`src/rtl/stb_pkg.sv`:
```
// Shared types and defaults for the store-buffer drain sequencer.
package stb_pkg;

    typedef enum logic [1:0] {
        IDLE = 2'd0,
        REQ  = 2'd1,
        ADV  = 2'd2
    } stb_drain_state_e;

    localparam int STB_STARVE_LIMIT_DEF = 8;

endpackage

```
`src/rtl/stb_sat_counter.sv`:
```
// Saturating up-counter with synchronous clear; tracks how long a ready store
// has been deferred in favour of loads.
module stb_sat_counter
    import stb_pkg::*;
#(
    parameter int WIDTH = 4,
    parameter int LIMIT = STB_STARVE_LIMIT_DEF
) (
    input  logic             clk,
    input  logic             rst_n,
    input  logic             inc,
    input  logic             clr,
    output logic [WIDTH-1:0] cnt,
    output logic             at_limit
);

    localparam logic [WIDTH-1:0] LIMIT_C = WIDTH'(LIMIT);

    logic [WIDTH-1:0] cnt_q;
    logic [WIDTH-1:0] cnt_d;

    always_comb begin
        cnt_d = cnt_q;
        if (clr) begin
            cnt_d = '0;
        end else if (inc && (cnt_q != LIMIT_C)) begin
            cnt_d = cnt_q + 1'b1;
        end
    end

    always_ff @(posedge clk or negedge rst_n) begin
        if (!rst_n) begin
            cnt_q <= '0;
        end else begin
            cnt_q <= cnt_d;
        end
    end

    assign cnt      = cnt_q;
    assign at_limit = (cnt_q == LIMIT_C);

endmodule

```
`src/rtl/stb_drain_controller.sv`:
```
// Read-side sequencer for the store buffer: drains committed stores to the
// dcache, arbitrates against loads with a starvation guard, services fences.
module stb_drain_controller
    import stb_pkg::*;
#(
    parameter int STARVE_LIMIT = STB_STARVE_LIMIT_DEF,
    parameter int CNT_W        = $clog2(STARVE_LIMIT + 1)
) (
    input  logic clk,
    input  logic rst_n,
    input  logic stb_empty,
    input  logic stb_full,
    input  logic lsu2dcache_req,
    input  logic dcache2stb_ack,
    input  logic fence_req,
    output logic stb_rd_en,
    output logic rd_sel,
    output logic stb2dcache_req,
    output logic stb_dcache_owner,
    output logic fence_done
);

    stb_drain_state_e state_q;
    stb_drain_state_e state_d;
    logic             fence_active_q;
    logic             fence_active_d;
    logic             req_q;
    logic             req_d;

    logic             issue;
    logic             starve_inc;
    logic             at_limit;
    logic             ack_hit;
    logic             fence_done_c;
    logic [CNT_W-1:0] starve_cnt;

    stb_sat_counter #(
        .WIDTH (CNT_W),
        .LIMIT (STARVE_LIMIT)
    ) u_starve_cnt (
        .clk      (clk),
        .rst_n    (rst_n),
        .inc      (starve_inc),
        .clr      (issue),
        .cnt      (starve_cnt),
        .at_limit (at_limit)
    );

    always_comb begin
        issue        = (state_q == IDLE) && !stb_empty &&
                       (stb_full || fence_active_q || at_limit || !lsu2dcache_req);
        starve_inc   = (state_q == IDLE) && !stb_empty && lsu2dcache_req && !issue;
        ack_hit      = (state_q == REQ) && dcache2stb_ack;
        fence_done_c = fence_active_q && stb_empty && (state_q == IDLE);

        state_d = state_q;
        case (state_q)
            IDLE:    if (issue) state_d = REQ;
            REQ:     if (dcache2stb_ack) state_d = ADV;
            ADV:     state_d = IDLE;
            default: state_d = IDLE;
        endcase

        req_d = (state_d == REQ);

        // Completion wins over a coincident new fence: the drained buffer satisfies it.
        fence_active_d = fence_active_q;
        if (fence_done_c) begin
            fence_active_d = 1'b0;
        end else if (fence_req) begin
            fence_active_d = 1'b1;
        end
    end

    always_ff @(posedge clk or negedge rst_n) begin
        if (!rst_n) begin
            state_q        <= IDLE;
            fence_active_q <= 1'b0;
            req_q          <= 1'b0;
        end else begin
            state_q        <= state_d;
            fence_active_q <= fence_active_d;
            req_q          <= req_d;
        end
    end

    assign rd_sel           = req_q;
    assign stb2dcache_req   = req_q;
    assign stb_dcache_owner = req_q;
    assign stb_rd_en        = ack_hit;
    assign fence_done       = fence_done_c;

endmodule
```
`config.mk`:
```
export PLATFORM = ihp-sg13g2
export DESIGN_NAME = stb_drain_controller
export DESIGN_NICKNAME = d
export VERILOG_FILES = /design/src/rtl/stb_pkg.sv /design/src/rtl/stb_sat_counter.sv /design/src/rtl/stb_drain_controller.sv
export SDC_FILE = /design/constraint.sdc
export NUM_CORES = 1
export LEC_CHECK = 0
export ABC_AREA = 1
export BUFFER_PORTS_ARGS = -buffer_cell sg13g2_buf_2
export CORE_AREA = 24 24 87 90
export CTS_CLUSTER_DIAMETER = 50
export DETAILED_ROUTE_END_ITERATION = 16
export DIE_AREA = 0 0 111 114
export SYNTH_ARGS = -nofsm -noshare
export SYNTH_HDL_FRONTEND = slang
export SYNTH_SLANG_ARGS = --single-unit
export TNS_END_PERCENT = 30
```
`constraint.sdc`:
```
create_clock -name clk -period 0.8 [get_ports clk]
set_input_delay 0 -clock clk [delete_from_list [all_inputs] [get_ports clk]]
set_output_delay 0 -clock clk [all_outputs]
set_load 0.01 [all_outputs]
```
# ---- After elaboration in Yosys (flattened, before gate mapping)
# Index checks and enable logic that the tools add are counted.
dict set report op_classes {
  addsub 1
  eq_ne 4
  n_mux 7
  n_reduce_logical 17
}
# operator count
set ops {}
lappend ops {{$logic_and A1 B1 Y1} 8}
lappend ops {{$mux W4} 2}
lappend ops {{$add A4 B1 Y4 const B} 1}
lappend ops {{$eq A2 B1 Y1 const B} 2}
lappend ops {{$eq A4 B4 Y1 const B} 1}
lappend ops {{$mux W2} 2}
lappend ops {{$ne A4 B4 Y1 const B} 1}
lappend ops {{$pmux W2 S2} 1}
lappend ops {{$reduce_bool A2 Y1} 2}
lappend ops {{$logic_not A1 Y1} 3}
lappend ops {{$logic_or A1 B1 Y1} 3}
lappend ops {{$logic_not A2 Y1} 1}
lappend ops {{$mux W1} 2}
dict set report totals {
  reg_bits 8
  output_inout_bits 5
  wordCells 33
}

# ---- Longest topological paths before layout
# Gate-level depths: netlist of run 1.
dict set report logic_depth {
  depth_word 9
  depth_mapped 6
}

# ---- Modules after synthesis
# Synthesis of run 1 repeated with hierarchy kept, for this count alone.
dict set report unflattened {
  cells_unflattened 43
  area_unflattened_um2 660.4
}
# module n_inst cells_each area_per_inst_um2 seq_area_each_um2
set modules_own_cells {}
lappend modules_own_cells {stb_sat_counter 1 21 353.8 196.0}
lappend modules_own_cells {stb_drain_controller 1 22 306.6 147.0}

# ---- Least setup slack after synthesis of run 1
# No wires, ideal clock.
dict set report synth_timing {
  path_type {flip-flop to flip-flop}
  from {register state_q[0]}
  to {register u_starve_cnt.cnt_q[3], in the netlist u_starve_cnt.cnt[3]}
  setup_ns 0.118
  arrival_ns 0.621
  required_ns 0.682
  path_slack_ns 0.061
  stages_incl_launch_ff 5
  n_path_buf 0
  synth_period_minus_slack_ns 0.739
  cell_sequence {dfrbpq_1 -> nor3_2 -> nand3_1 -> nand2_2 -> nor2_2}
}
dict set report synth_between {
  elab_chain_len 7
}
# element line_no
set synth_rtl {}
lappend synth_rtl {{start, declared} stb_drain_controller.sv:23} ;# stb_drain_state_e state_q;
lappend synth_rtl {{start signal, assigned} stb_drain_controller.sv:81} ;# state_q <= state_d;
lappend synth_rtl {{$logic_not A2 Y1 *} {stb_drain_controller.sv:50, stb_drain_controller.sv:52}}
lappend synth_rtl {{$logic_and A1 B1 Y1 *} {stb_drain_controller.sv:50, stb_drain_controller.sv:52}}
lappend synth_rtl {{$logic_and A1 B1 Y1} stb_drain_controller.sv:50} ;# issue = (state_q == IDLE) && !stb_empty &&
lappend synth_rtl {{$logic_not A1 Y1} stb_drain_controller.sv:52} ;# starve_inc = (state_q == IDLE) && !stb_empty && lsu2dcache_req && !issue;
lappend synth_rtl {{$logic_and A1 B1 Y1} stb_drain_controller.sv:52}
lappend synth_rtl {{$logic_and A1 B1 Y1} stb_sat_counter.sv:26} ;# end else if (inc && (cnt_q != LIMIT_C)) begin
lappend synth_rtl {{$reduce_bool A2 Y1 (no source line)} n/a}
lappend synth_rtl {{end signal, assigned} stb_sat_counter.sv:35} ;# cnt_q <= cnt_d;
lappend synth_rtl {{end, declared} stb_sat_counter.sv:19} ;# logic [WIDTH-1:0] cnt_q;
# Every way passes the cells marked *; elsewhere a longest branch is shown, timed or not.
# A chain may end at the register's enable or synchronous reset.

# ---- Worst setup path in the final report of run 1
dict set report layout_timing {
  from {register state_q[1]}
  to {register u_starve_cnt.cnt_q[3], in the netlist u_starve_cnt.cnt[3]}
}
# The elaborated chain is that of the path after synthesis.

==> flow_summary_export.csv, run 1 <==
group,metric,value,unit
floorplanning,die_w,111,um
synthesis,synth_nets,57,
detailed_routing,drt_iter0_drc,16,
clocking,cts.reportedPaths.clkPinSlew,50,ps
floorplanning,num_rows,16,
finish,nets,74,
detailed_routing,num_vias,332,
synthesis,syn_inst,50,
clocking,cts_buffers,3,
power,intPower,829,uW
job,drv_cap,0,
sta,fmax,1430,MHz
power,p_leak,184,nW
synthesis,synth_seq_area_share,48.8,%
finish,fillers,283,
outcome,outcome,"completed",
power,max-vdd-ir-drop,5.24,mV
detailed_routing,finalWirelength,1350,um
worst_setup_path,crit_fanout,6,
sta,final-max-slew-violation-count,0,
sta,rsz0062_at_grt,"no",
clocking,clock_path_buffers,2,
worst_setup_path,required,840,ps
worst_setup_path,cp-end-kind,"register",
synthesis,yosysWarnings,1,
worst_setup_path,arrival,740,ps
power,comb_power_share,30.3,%
synthesis,ys_seq_elements,7,
clocking,cts_sinks,7,
floorplanning,die_h,114,um
placed_design,dp_slack,26.1,ps
floorplanning,coreArea,0.00380,mm2
placed_design,gp_congestion,0.511,
floorplanning,taps,0,
sta,final.setup.tns,0,ps
finish,syn_to_final_growth,25.1,%
placed_design,place_inst,61,
power,swShare,26.2,%
floorplanning,start_util,18.5,%
sta,fin_crit_sh,87.6,%
sta,finalSetupViolations,0,
worst_setup_path,path_class,"reg2reg",
detailed_routing,wl_metal2,620,um
global_routing,grt_pass1_wl,2120,um
detailed_routing,wl_metal4,0,um
power,p_seq_share,55.7,%
placed_design,dpl.hpwl,1110,um
sta,setup_ws,98.9,ps
clocking,htreeDepth,1,
power,power.density,1280,mW/mm2
synthesis,synth_area,702,um2
global_routing,gr-total-overflow,0,
floorplanning,die_area,0.0127,mm2
global_routing,grt_pass1_vias,370,
detailed_routing,postRouteAntennaNets,0,
sta,fin_skew,10.3,ps
sta,fanout_violations,0,
clocking,clock_latency,150,ps
clocking,cts_tree,"done",
sta,worst_pin_slew,131,ps
clocking,cts-root-buf,"buf_2",
detailed_routing,route.detailed.drc,0,
sta,worst_hold_slack,25.4,ps
finish,diodes,0,
min_path,min_path_type,"in2reg",
placed_design,port_buffers,11,
worst_setup_path,crit_path_start_kind,"register",
detailed_routing,wl_metal3,732,um
clocking,ctsHoldBuffers,0,
detailed_routing,vias_per_cell,5.03,
global_routing,grt_max_degree,8,
power,power.share.clock,14.0,%
detailed_routing,drt-pass1-iter-count,2,
power,switchingPower,295,uW
detailed_routing,drt-wirelength-per-cell,20.5,um
finish,layout-drive-gt1-share,40.9,%
global_routing,track_usage,1.65,%
floorplanning,num_io_pins,12,
synthesis,synth_area_per_cell,14.0,um2
sta,finalHoldViolCount,0,
sta,period_needed,701,ps
synthesis,synth_cell_types,17,
global_routing,antenna_found_initial,0,
detailed_routing,top_layer,"Metal3",
sta,maxSlewHeadroom,94.8,%
finish,final_cells,66,
layout by cell type (no fill, tap or decap), drive strengths merged:
cell	instances
xnor2	1
o21ai	1
nand3b	1
and2	1
a21oi	1
nand2b	1
nand2	12
nand3	5
nor2	6
inv	10
dfrbpq	7
nor3	3
buf	17
registers in the layout, summed over array words and instances (netlist names):
signal and count:
fence_active_q 1, u_starve_cnt.cnt 4, state_q 2
cell usage after synthesis:
| cell | n | area share, % |
|---|---|---|
| nand3_1 | 5 | 6.5 |
| nor3_1 | 2 | 2.6 |
| o21ai_1 | 1 | 1.3 |
| nor2_2 | 2 | 3.1 |
| buf_1 | 2 | 2.1 |
| dfrbpq_1 | 7 | 49 |
| nor2_1 | 4 | 4.1 |
| nand3b_1 | 1 | 1.8 |
| xnor2_1 | 1 | 2.1 |
| and2_1 | 1 | 1.3 |
| nor3_2 | 1 | 2.3 |
| inv_1 | 8 | 6.2 |
| nand2b_2 | 1 | 2.1 |
| nand2_2 | 2 | 3.1 |
| a21oi_1 | 1 | 1.3 |
| nand2_1 | 10 | 10 |
| inv_2 | 1 | 1.0 |
worst paths after layout:
path	cells past startpoint	end	start	slack, ps
setup / recovery	6	u_starve_cnt.cnt[3]	state_q[1]	100
hold / removal	3	state_q[1]	dcache2stb_ack	30
setup reg to reg	6	u_starve_cnt.cnt[3]	state_q[1]	100
hold reg to reg	2	u_starve_cnt.cnt[2]	u_starve_cnt.cnt[2]	310
max in group asynchronous	1	fence_active_q	rst_n	680
min in group asynchronous	1	u_starve_cnt.cnt[2]	rst_n	90
critical path: stages (launching register included):
cell and delay (ps):
dfrbpq_1 220, nor3_2 100, buf_8 110, nand2_2 40
nand2b_2 30, nand2_2 40, nor2_2 40
cell type report:
class / instances / area, um2 / area share (%)
sequential: 7 / 343 / 39.0
multi-input combinational: 32 / 312 / 35.5
timing repair buffer: 14 / 140 / 15.9
inverter: 9 / 50.8 / 5.79
clock buffer: 3 / 27.2 / 3.10
clock inverter: 1 / 5.44 / 0.620
logic make-up (layout without fill, tap and decap cells):
| family | after synthesis | in the layout | synth area share (%) |
|---|---|---|---|
| and+or+nand+nor | 29 | 29 | 37.2 |
| DFF | 7 | 7 | 48.8 |
| xor gates and xnor gates | 1 | 1 | 2.07 |
| AOI/OAI and AO/OA | 2 | 2 | 2.58 |
| buffers and inverters | 11 | 27 | 9.30 |
power by group through the flow:
stage               combinational, mW  sequential (mW)  clock (mW)
floorplan                       0.169            0.642           0
global placement                0.302            0.625           0
detailed placement              0.307            0.629           0
CTS                             0.309            0.622       0.163
global route                    0.392            0.637       0.176
finish                          0.341            0.626       0.157
layer usage:
layer / track usage (%) / vias to the layer above
Metal4: 0 / 0
Metal5: 0 / -
Metal1: - / 189
Metal2: 3.01 / 143
Metal3: 3.50 / 0
repair_timing:
action / 4_1_cts / 5_1_grt
setup buffers: 0 / 1
resized for setup: 0 / 5
setup endpoints to repair: 0 / 7
through the flow:
stage          util (%)  total power [mW]  instance area (um2)
6_report           23.1              1.12                  878
4_1_cts            21.9              1.09                  835
5_1_grt            23.1              1.20                  878
2_1_floorplan         -             0.810                  702
3_3_place_gp       21.1             0.927                  802
3_5_place_dp       21.1             0.937                  802
(Power assumes the default switching activity.)
==> inputs of run 2 (changes only) <==
MAX_ROUTING_LAYER = Metal4   (was default)
SYNTH_HIERARCHICAL = 1   (was default)
==> run 2 against run 1 <==
  * The flow now finishes with violations (setup timing)
  * Routed wire length grew 13%
  * Count of clock-buffer cells in the layout is the same
  * Register-to-register slack lost 220 ps
  * Maximum frequency shrank 24%
  * Final area grew 14%
  * Sequential power shrank 4.6%
  * Worst setup slack lost 220 ps
  * Hold slack lost 13 ps
  * Largest cell class unchanged
  * Clock power grew 8%
  * Die area is the same
==> flow_summary_export.csv, run 2 <==
group,metric,value,unit
worst_setup_path,cp-end-kind,"register",
clocking,cts_sinks,7,
placed_design,port_buffers,11,
synthesis,synth_area_per_cell,15.4,um2
sta,fanout_violations,0,
finish,final_util,26.3,%
floorplanning,taps,0,
clocking,htreeDepth,1,
power,power.density,1110,mW/mm2
detailed_routing,vias_per_cell,4.86,
worst_setup_path,r2r_cells,8,
sta,rsz0062_at_grt,"yes",
synthesis,synth.most_common_cell,"dfrbpq_1",
synthesis,synth_cell_types,16,
sta,fmax,1090,MHz
clocking,cts-root-buf,"buf_2",
sta,final-max-slew-violation-count,0,
global_routing,track_usage,2.52,%
detailed_routing,drt-pass1-iter-count,4,
worst_setup_path,path_cells,"inv_2, nor4_2, nor2_2, nand2_2, nor2b_2, nor2b_2, buf_1, nor3_2",
clocking,cts.reportedPaths.clkPinSlew,50,ps
placed_design,dp_slack,-159,ps
job,drv_cap,0,
finish,layout_commonest_cell,"buf_1",
global_routing,grt_max_degree,8,
sta,finalHoldViolCount,0,
min_path,min_path_type,"in2reg",
sta,fin_crit_sh,115,%
clocking,cts_tree,"done",
worst_setup_path,path_class,"reg2reg",
worst_setup_path,required,830,ps
floorplanning,die_area,0.0127,mm2
floorplanning,die_h,114,um
min_path,whs_path_depth,3,
worst_setup_path,arrival,950,ps
synthesis,synth_area,660,um2
worst_setup_path,crit_fanout,4,
global_routing,antenna_found_initial,0,
global_routing,grt_pass1_vias,374,
finish,largest_reg_flops,4,
worst_setup_path,critPathBufInv,2,
worst_setup_path,cp_top_family,"simple AND/OR/NAND/NOR gates",
synthesis,synth_nets,50,
detailed_routing,route.detailed.drc,0,
synthesis,synth.top_cells.by_count,"dfrbpq_1 (7), inv_1 (5), nand2_1 (5), nor2_1 (5), nand2_2 (3)",
global_routing,grt_pass1_wl,2350,um
detailed_routing,num_vias,374,
synthesis,syn_inst,43,
sta,finalSetupViolations,5,
sta,period_needed,918,ps
placed_design,gp_congestion,0.585,
clocking,clock_path_buffers,2,
sta,fin_skew,2.88,ps
clocking,cts_buffers,3,
synthesis,synth_seq_area_share,51.9,%
synthesis,yosysTopAreaCell,"dfrbpq_1",
synthesis,yosysWarnings,4,
floorplanning,num_io_pins,12,
power,max-vdd-ir-drop,8.28,mV
worst_setup_path,cp_common_cell,"nor2b_2",
synthesis,synth.top_cell.area_share,51.9,%
synthesis,synthTopCellsByArea,"dfrbpq_1 (52%), nand2_1 (5.5%), nor2_1 (5.5%)",
finish,fillers,286,
detailed_routing,postRouteAntennaNets,0,
floorplanning,start_util,17.4,%
sta,worst_hold_slack,12.5,ps
synthesis,yosys_most_used_dff,"dfrbpq_1",
finish,layout_common_cells,"buf_1 (18), buf_2 (16), nand2_2 (5)",
floorplanning,coreArea,0.00380,mm2
worst_setup_path,slowest_delay,200,ps
detailed_routing,finalWirelength,1520,um
sta,maxSlewHeadroom,94.1,%
finish,diodes,0,
worst_setup_path,crit_path_start_kind,"register",
sta,setup_ws,-118,ps
finish,syn_to_final_growth,51.6,%
outcome,outcome,"finished, violations left",
global_routing,gr-total-overflow,0,
worst_setup_path,critPathSlowestCell,"dfrbpq_1",
outcome,violations,"setup timing",
floorplanning,num_rows,16,
finish,layout-drive-gt1-share,50.6,%
clocking,clock_latency,160,ps
finish,multiInputGateArea,314,um2
finish,nets,85,
placed_design,dpl.hpwl,1110,um
floorplanning,die_w,111,um
detailed_routing,drt-wirelength-per-cell,19.8,um
synthesis,ys_seq_elements,7,
power,p_leak,176,nW
worst_setup_path,regToRegSetupSlack,-120,ps
finish,ff_latch_area,350,um2
detailed_routing,drt_iter0_drc,34,
worst_setup_path,path_depth,8,
sta,worst_pin_slew,149,ps
-- run 2: changes by cell type in the layout (fill, tap and decap cells not counted), moves of 2 or more --
| cell | change |
|---|---|
| buf_1 | +17 |
| inv_1 | -6 |
| nand2_1 | -6 |
| dfrbpq_1 | -4 |
| dfrbpq_2 | +4 |
| nand3_1 | -4 |
| inv_2 | +3 |
| nor2_2 | -3 |
| nor2b_2 | +3 |
| nand2_2 | +2 |
| nor2_1 | +2 |
| nor3_2 | +2 |
-- run 2: cells by family (layout without fill, tap and decap cells) --
group	after synthesis	in the layout	share of synthesized area, %
simple gates	24	24	35.2
compound gates	4	4	5.49
flops	7	7	51.9
buf+inv	8	42	7.42
-- run 2: timing repair --
| item | 4_1_cts | 5_1_grt |
|---|---|---|
| gates resized for setup | 3 | 7 |
| hold buffers | 0 | 1 |
| pin swaps | 3 | 2 |
| gates cloned | 0 | 0 |
| endpoints found under the hold margin | 0 | 1 |
| setup buffers | 4 | 3 |
| setup endpoints to repair | 5 | 6 |
-- run 2: per-layer routing --
layer / track usage, % / wire length [um] / share of wire (%) / up-vias
Metal1: - / - / - / 207
Metal4: 0 / 53 / 3.5 / 0
Metal3: 2.98 / 644 / 42 / 16
Metal2: 4.40 / 826 / 54 / 151
Metal5: - / 0 / 0 / -
-- run 2: final timing paths --
path                                startpoint             endpoint
setup reg to reg           u_starve_cnt/cnt[3]  u_starve_cnt/cnt[1]
hold reg to reg                 fence_active_q       fence_active_q
hold / removal                  dcache2stb_ack           state_q[1]
setup / recovery           u_starve_cnt/cnt[3]  u_starve_cnt/cnt[1]
max in group asynchronous                rst_n  u_starve_cnt/cnt[0]
min in group asynchronous                rst_n           state_q[0]
-- run 2: worst reg2reg max path, stage delays in order, from the launching register on --
cell and delay [ps]:
dfrbpq_1 200, inv_2 40, nor4_2 150, nor2_2 60, nand2_2 40, nor2b_2 40, nor2b_2 100, buf_1 80
nor3_2 80
-- run 2: layout make-up --
| cell class | instances | area share [%] |
|---|---|---|
| Sequential cell | 7 | 35.0 |
| Multi-Input combinational cell | 28 | 31.3 |
| Timing Repair Buffer | 32 | 26.4 |
| Inverter | 6 | 3.99 |
| Clock buffer | 3 | 2.72 |
| Clock inverter | 1 | 0.543 |
-- run 2: through the flow --
step | setup TNS [ps] | power [mW] | std cells | area [um2]
5_1_grt | -948 | 1.18 | 77 | 1000
3_3_place_gp | -255 | 0.898 | 65 | 864
6_report | -508 | 1.11 | 77 | 1000
4_1_cts | -430 | 1.09 | 73 | 934
3_5_place_dp | -427 | 0.904 | 65 | 864
2_1_floorplan | -147 | 0.763 | 43 | 684
-- run 2: power breakdown --
part           internal (mW)  switching [mW]
registers              0.572          0.0248
clock network         0.0780          0.0916
logic                  0.166           0.175
==> inputs of run 3 (changes only) <==
REMOVE_ABC_BUFFERS = 1   (was default)
==> run 3 against run 2 <==
  * The run still ends with setup timing unresolved
  * Final cell count shrank 7.8%
  * Non-clock buffer count decreased by 6
  * Via count down 11%
  * Flip-flop and latch count did not move
==> flow_summary_export.csv, run 3 (synthesis results as in run 2) <==
group,metric,value,unit
detailed_routing,postRouteAntennaNets,0,
worst_setup_path,cp_top_family,"simple AND/OR/NAND/NOR gates",
worst_setup_path,cp-startpoint,"u_starve_cnt/cnt[1]",
worst_setup_path,critPathSlowestCell,"dfrbpq_2",
global_routing,gr-total-overflow,0,
sta,worst_hold_slack,19.1,ps
global_routing,track_usage,2.24,%
sta,rsz0062_at_grt,"yes",
sta,final-max-slew-violation-count,0,
floorplanning,die_area,0.0127,mm2
worst_setup_path,path_depth,8,
power,swShare,24.2,%
worst_setup_path,slowest_delay,200,ps
global_routing,grt_pass1_vias,354,
sta,finalSetupViolations,5,
power,intPower,822,uW
global_routing,antenna_found_initial,0,
sta,fmax,1080,MHz
power,switchingPower,263,uW
detailed_routing,drt-wirelength-per-cell,18.7,um
floorplanning,num_rows,16,
detailed_routing,vias_per_cell,4.66,
outcome,violations,"setup timing",
sta,period_needed,922,ps
global_routing,grt_pass1_wl,2070,um
outcome,outcome,"finished, violations left",
power,p_seq_share,55.1,%
worst_setup_path,r2r-end,"u_starve_cnt/cnt[0]",
clocking,cts_buffers,3,
min_path,min_path_type,"in2reg",
worst_setup_path,critPathBufInv,1,
clocking,cts-root-buf,"buf_2",
clocking,cts_sinks,7,
finish,layout-drive-gt1-share,45.1,%
detailed_routing,wl_metal3,579,um
placed_design,port_buffers,11,
power,power.share.clock,14.5,%
worst_setup_path,cp-end-kind,"register",
clocking,cts_tree,"done",
worst_setup_path,crit_fanout,3,
detailed_routing,top_layer,"Metal3",
worst_setup_path,cp-endpoint,"u_starve_cnt/cnt[0]",
clocking,clock_latency,150,ps
worst_setup_path,r2r-start,"u_starve_cnt/cnt[1]",
floorplanning,num_io_pins,12,
floorplanning,coreArea,0.00380,mm2
worst_setup_path,r2r_cells,8,
power,p_leak,182,nW
worst_setup_path,cp_common_cell,"nor2_1",
global_routing,grt_max_degree,8,
placed_design,dpl.hpwl,1090,um
detailed_routing,wl_metal4,0,um
clocking,htreeDepth,1,
job,drv_cap,0,
sta,fanout_violations,0,
worst_setup_path,arrival,950,ps
placed_design,dp_slack,-180,ps
finish,layout_common_cells,"buf_2 (14), buf_1 (14), nor2_1 (5), nand2_2 (5)",
worst_setup_path,path_class,"reg2reg",
detailed_routing,num_vias,331,
finish,largest_reg_flops,4,
sta,fin_skew,1.99,ps
power,max-vdd-ir-drop,8.20,mV
finish,syn_to_final_growth,41.5,%
detailed_routing,finalWirelength,1330,um
floorplanning,die_w,111,um
worst_setup_path,required,830,ps
clocking,clock_path_buffers,2,
floorplanning,die_h,114,um
sta,maxSlewHeadroom,94.2,%
detailed_routing,drt-pass1-iter-count,2,
worst_setup_path,crit_path_start_kind,"register",
worst_setup_path,path_cells,"nor4_2, nor2_1, nand2_2, nor2b_2, buf_1, a21oi_1, o21ai_1, nor2_1",
floorplanning,start_util,17.4,%
finish,nets,79,
clocking,cts.reportedPaths.clkPinSlew,50,ps
sta,worst_pin_slew,145,ps
worst_setup_path,regToRegSetupSlack,-120,ps
detailed_routing,wl_metal2,750,um
power,power.density,1160,mW/mm2
detailed_routing,route.detailed.drc,0,
finish,diodes,0,
power,comb_power_share,30.4,%
floorplanning,taps,0,
detailed_routing,drt_iter0_drc,9,
placed_design,gp_congestion,0.585,
sta,fin_crit_sh,115,%
sta,finalHoldViolCount,0,
clocking,ctsHoldBuffers,0,
sta,setup_ws,-122,ps
-- run 3: worst min path at each step --
stage | from | to | slack [ps] | cells past startpoint
after floorplan | stb_empty | fence_done | 70 | 2
after global placement | fence_req | fence_active_q | 180 | 3
after detailed placement | dcache2stb_ack | state_q[1] | 180 | 3
after CTS | fence_req | fence_active_q | 20 | 3
after global routing | fence_req | fence_active_q | 4 | 3
final | dcache2stb_ack | state_q[1] | 20 | 3
-- run 3: worst register-to-register path, stage delays in order, from the launching register on --
cell and delay [ps]:
dfrbpq_2 200, nor4_2 170, nor2_1 70, nand2_2 40, nor2b_2 30, buf_1 80, a21oi_1 80, o21ai_1 60
nor2_1 60
-- run 3: stage by stage --
step / util [%] / power (mW) / setup TNS, ps / std cells / instance area [um2]
after CTS: 23.9 / 1.05 / -427 / 71 / 907
after global placement: 21.9 / 0.879 / -351 / 64 / 833
after global routing: 24.6 / 1.15 / -749 / 71 / 934
after detailed placement: 21.9 / 0.885 / -579 / 64 / 833
final: 24.6 / 1.09 / -395 / 71 / 934
after floorplan: - / 0.733 / -484 / 41 / 646
-- run 3: power by group through the flow --
stage	Clock [mW]	Sequential (mW)	Combinational [mW]
6_report	0.157	0.598	0.330
3_3_place_gp	0	0.594	0.285
3_5_place_dp	0	0.596	0.288
2_1_floorplan	0	0.632	0.101
5_1_grt	0.187	0.602	0.364
4_1_cts	0.165	0.594	0.296
-- run 3: repair_timing --
| item | in CTS | in global routing |
|---|---|---|
| setup buffers | 3 | 0 |
| resized for setup | 5 | 6 |
| gates cloned | 0 | 0 |
| pin swaps | 2 | 1 |
| setup endpoints to repair | 5 | 6 |
-- run 3: layout make-up --
type | count | area, um2
inverters | 6 | 38.1
flip-flops and latches | 7 | 348
clock buffers | 3 | 27.2
multi-input cells | 28 | 290
repair buffers | 26 | 225
fillers | 280 | 2870
clock inverters | 1 | 5.44
-- run 3: layer usage --
metal | GRT usage, % | vias to the layer above
Metal5 | - | -
Metal4 | 0 | 0
Metal3 | 2.67 | 0
Metal2 | 3.90 | 135
Metal1 | - | 196
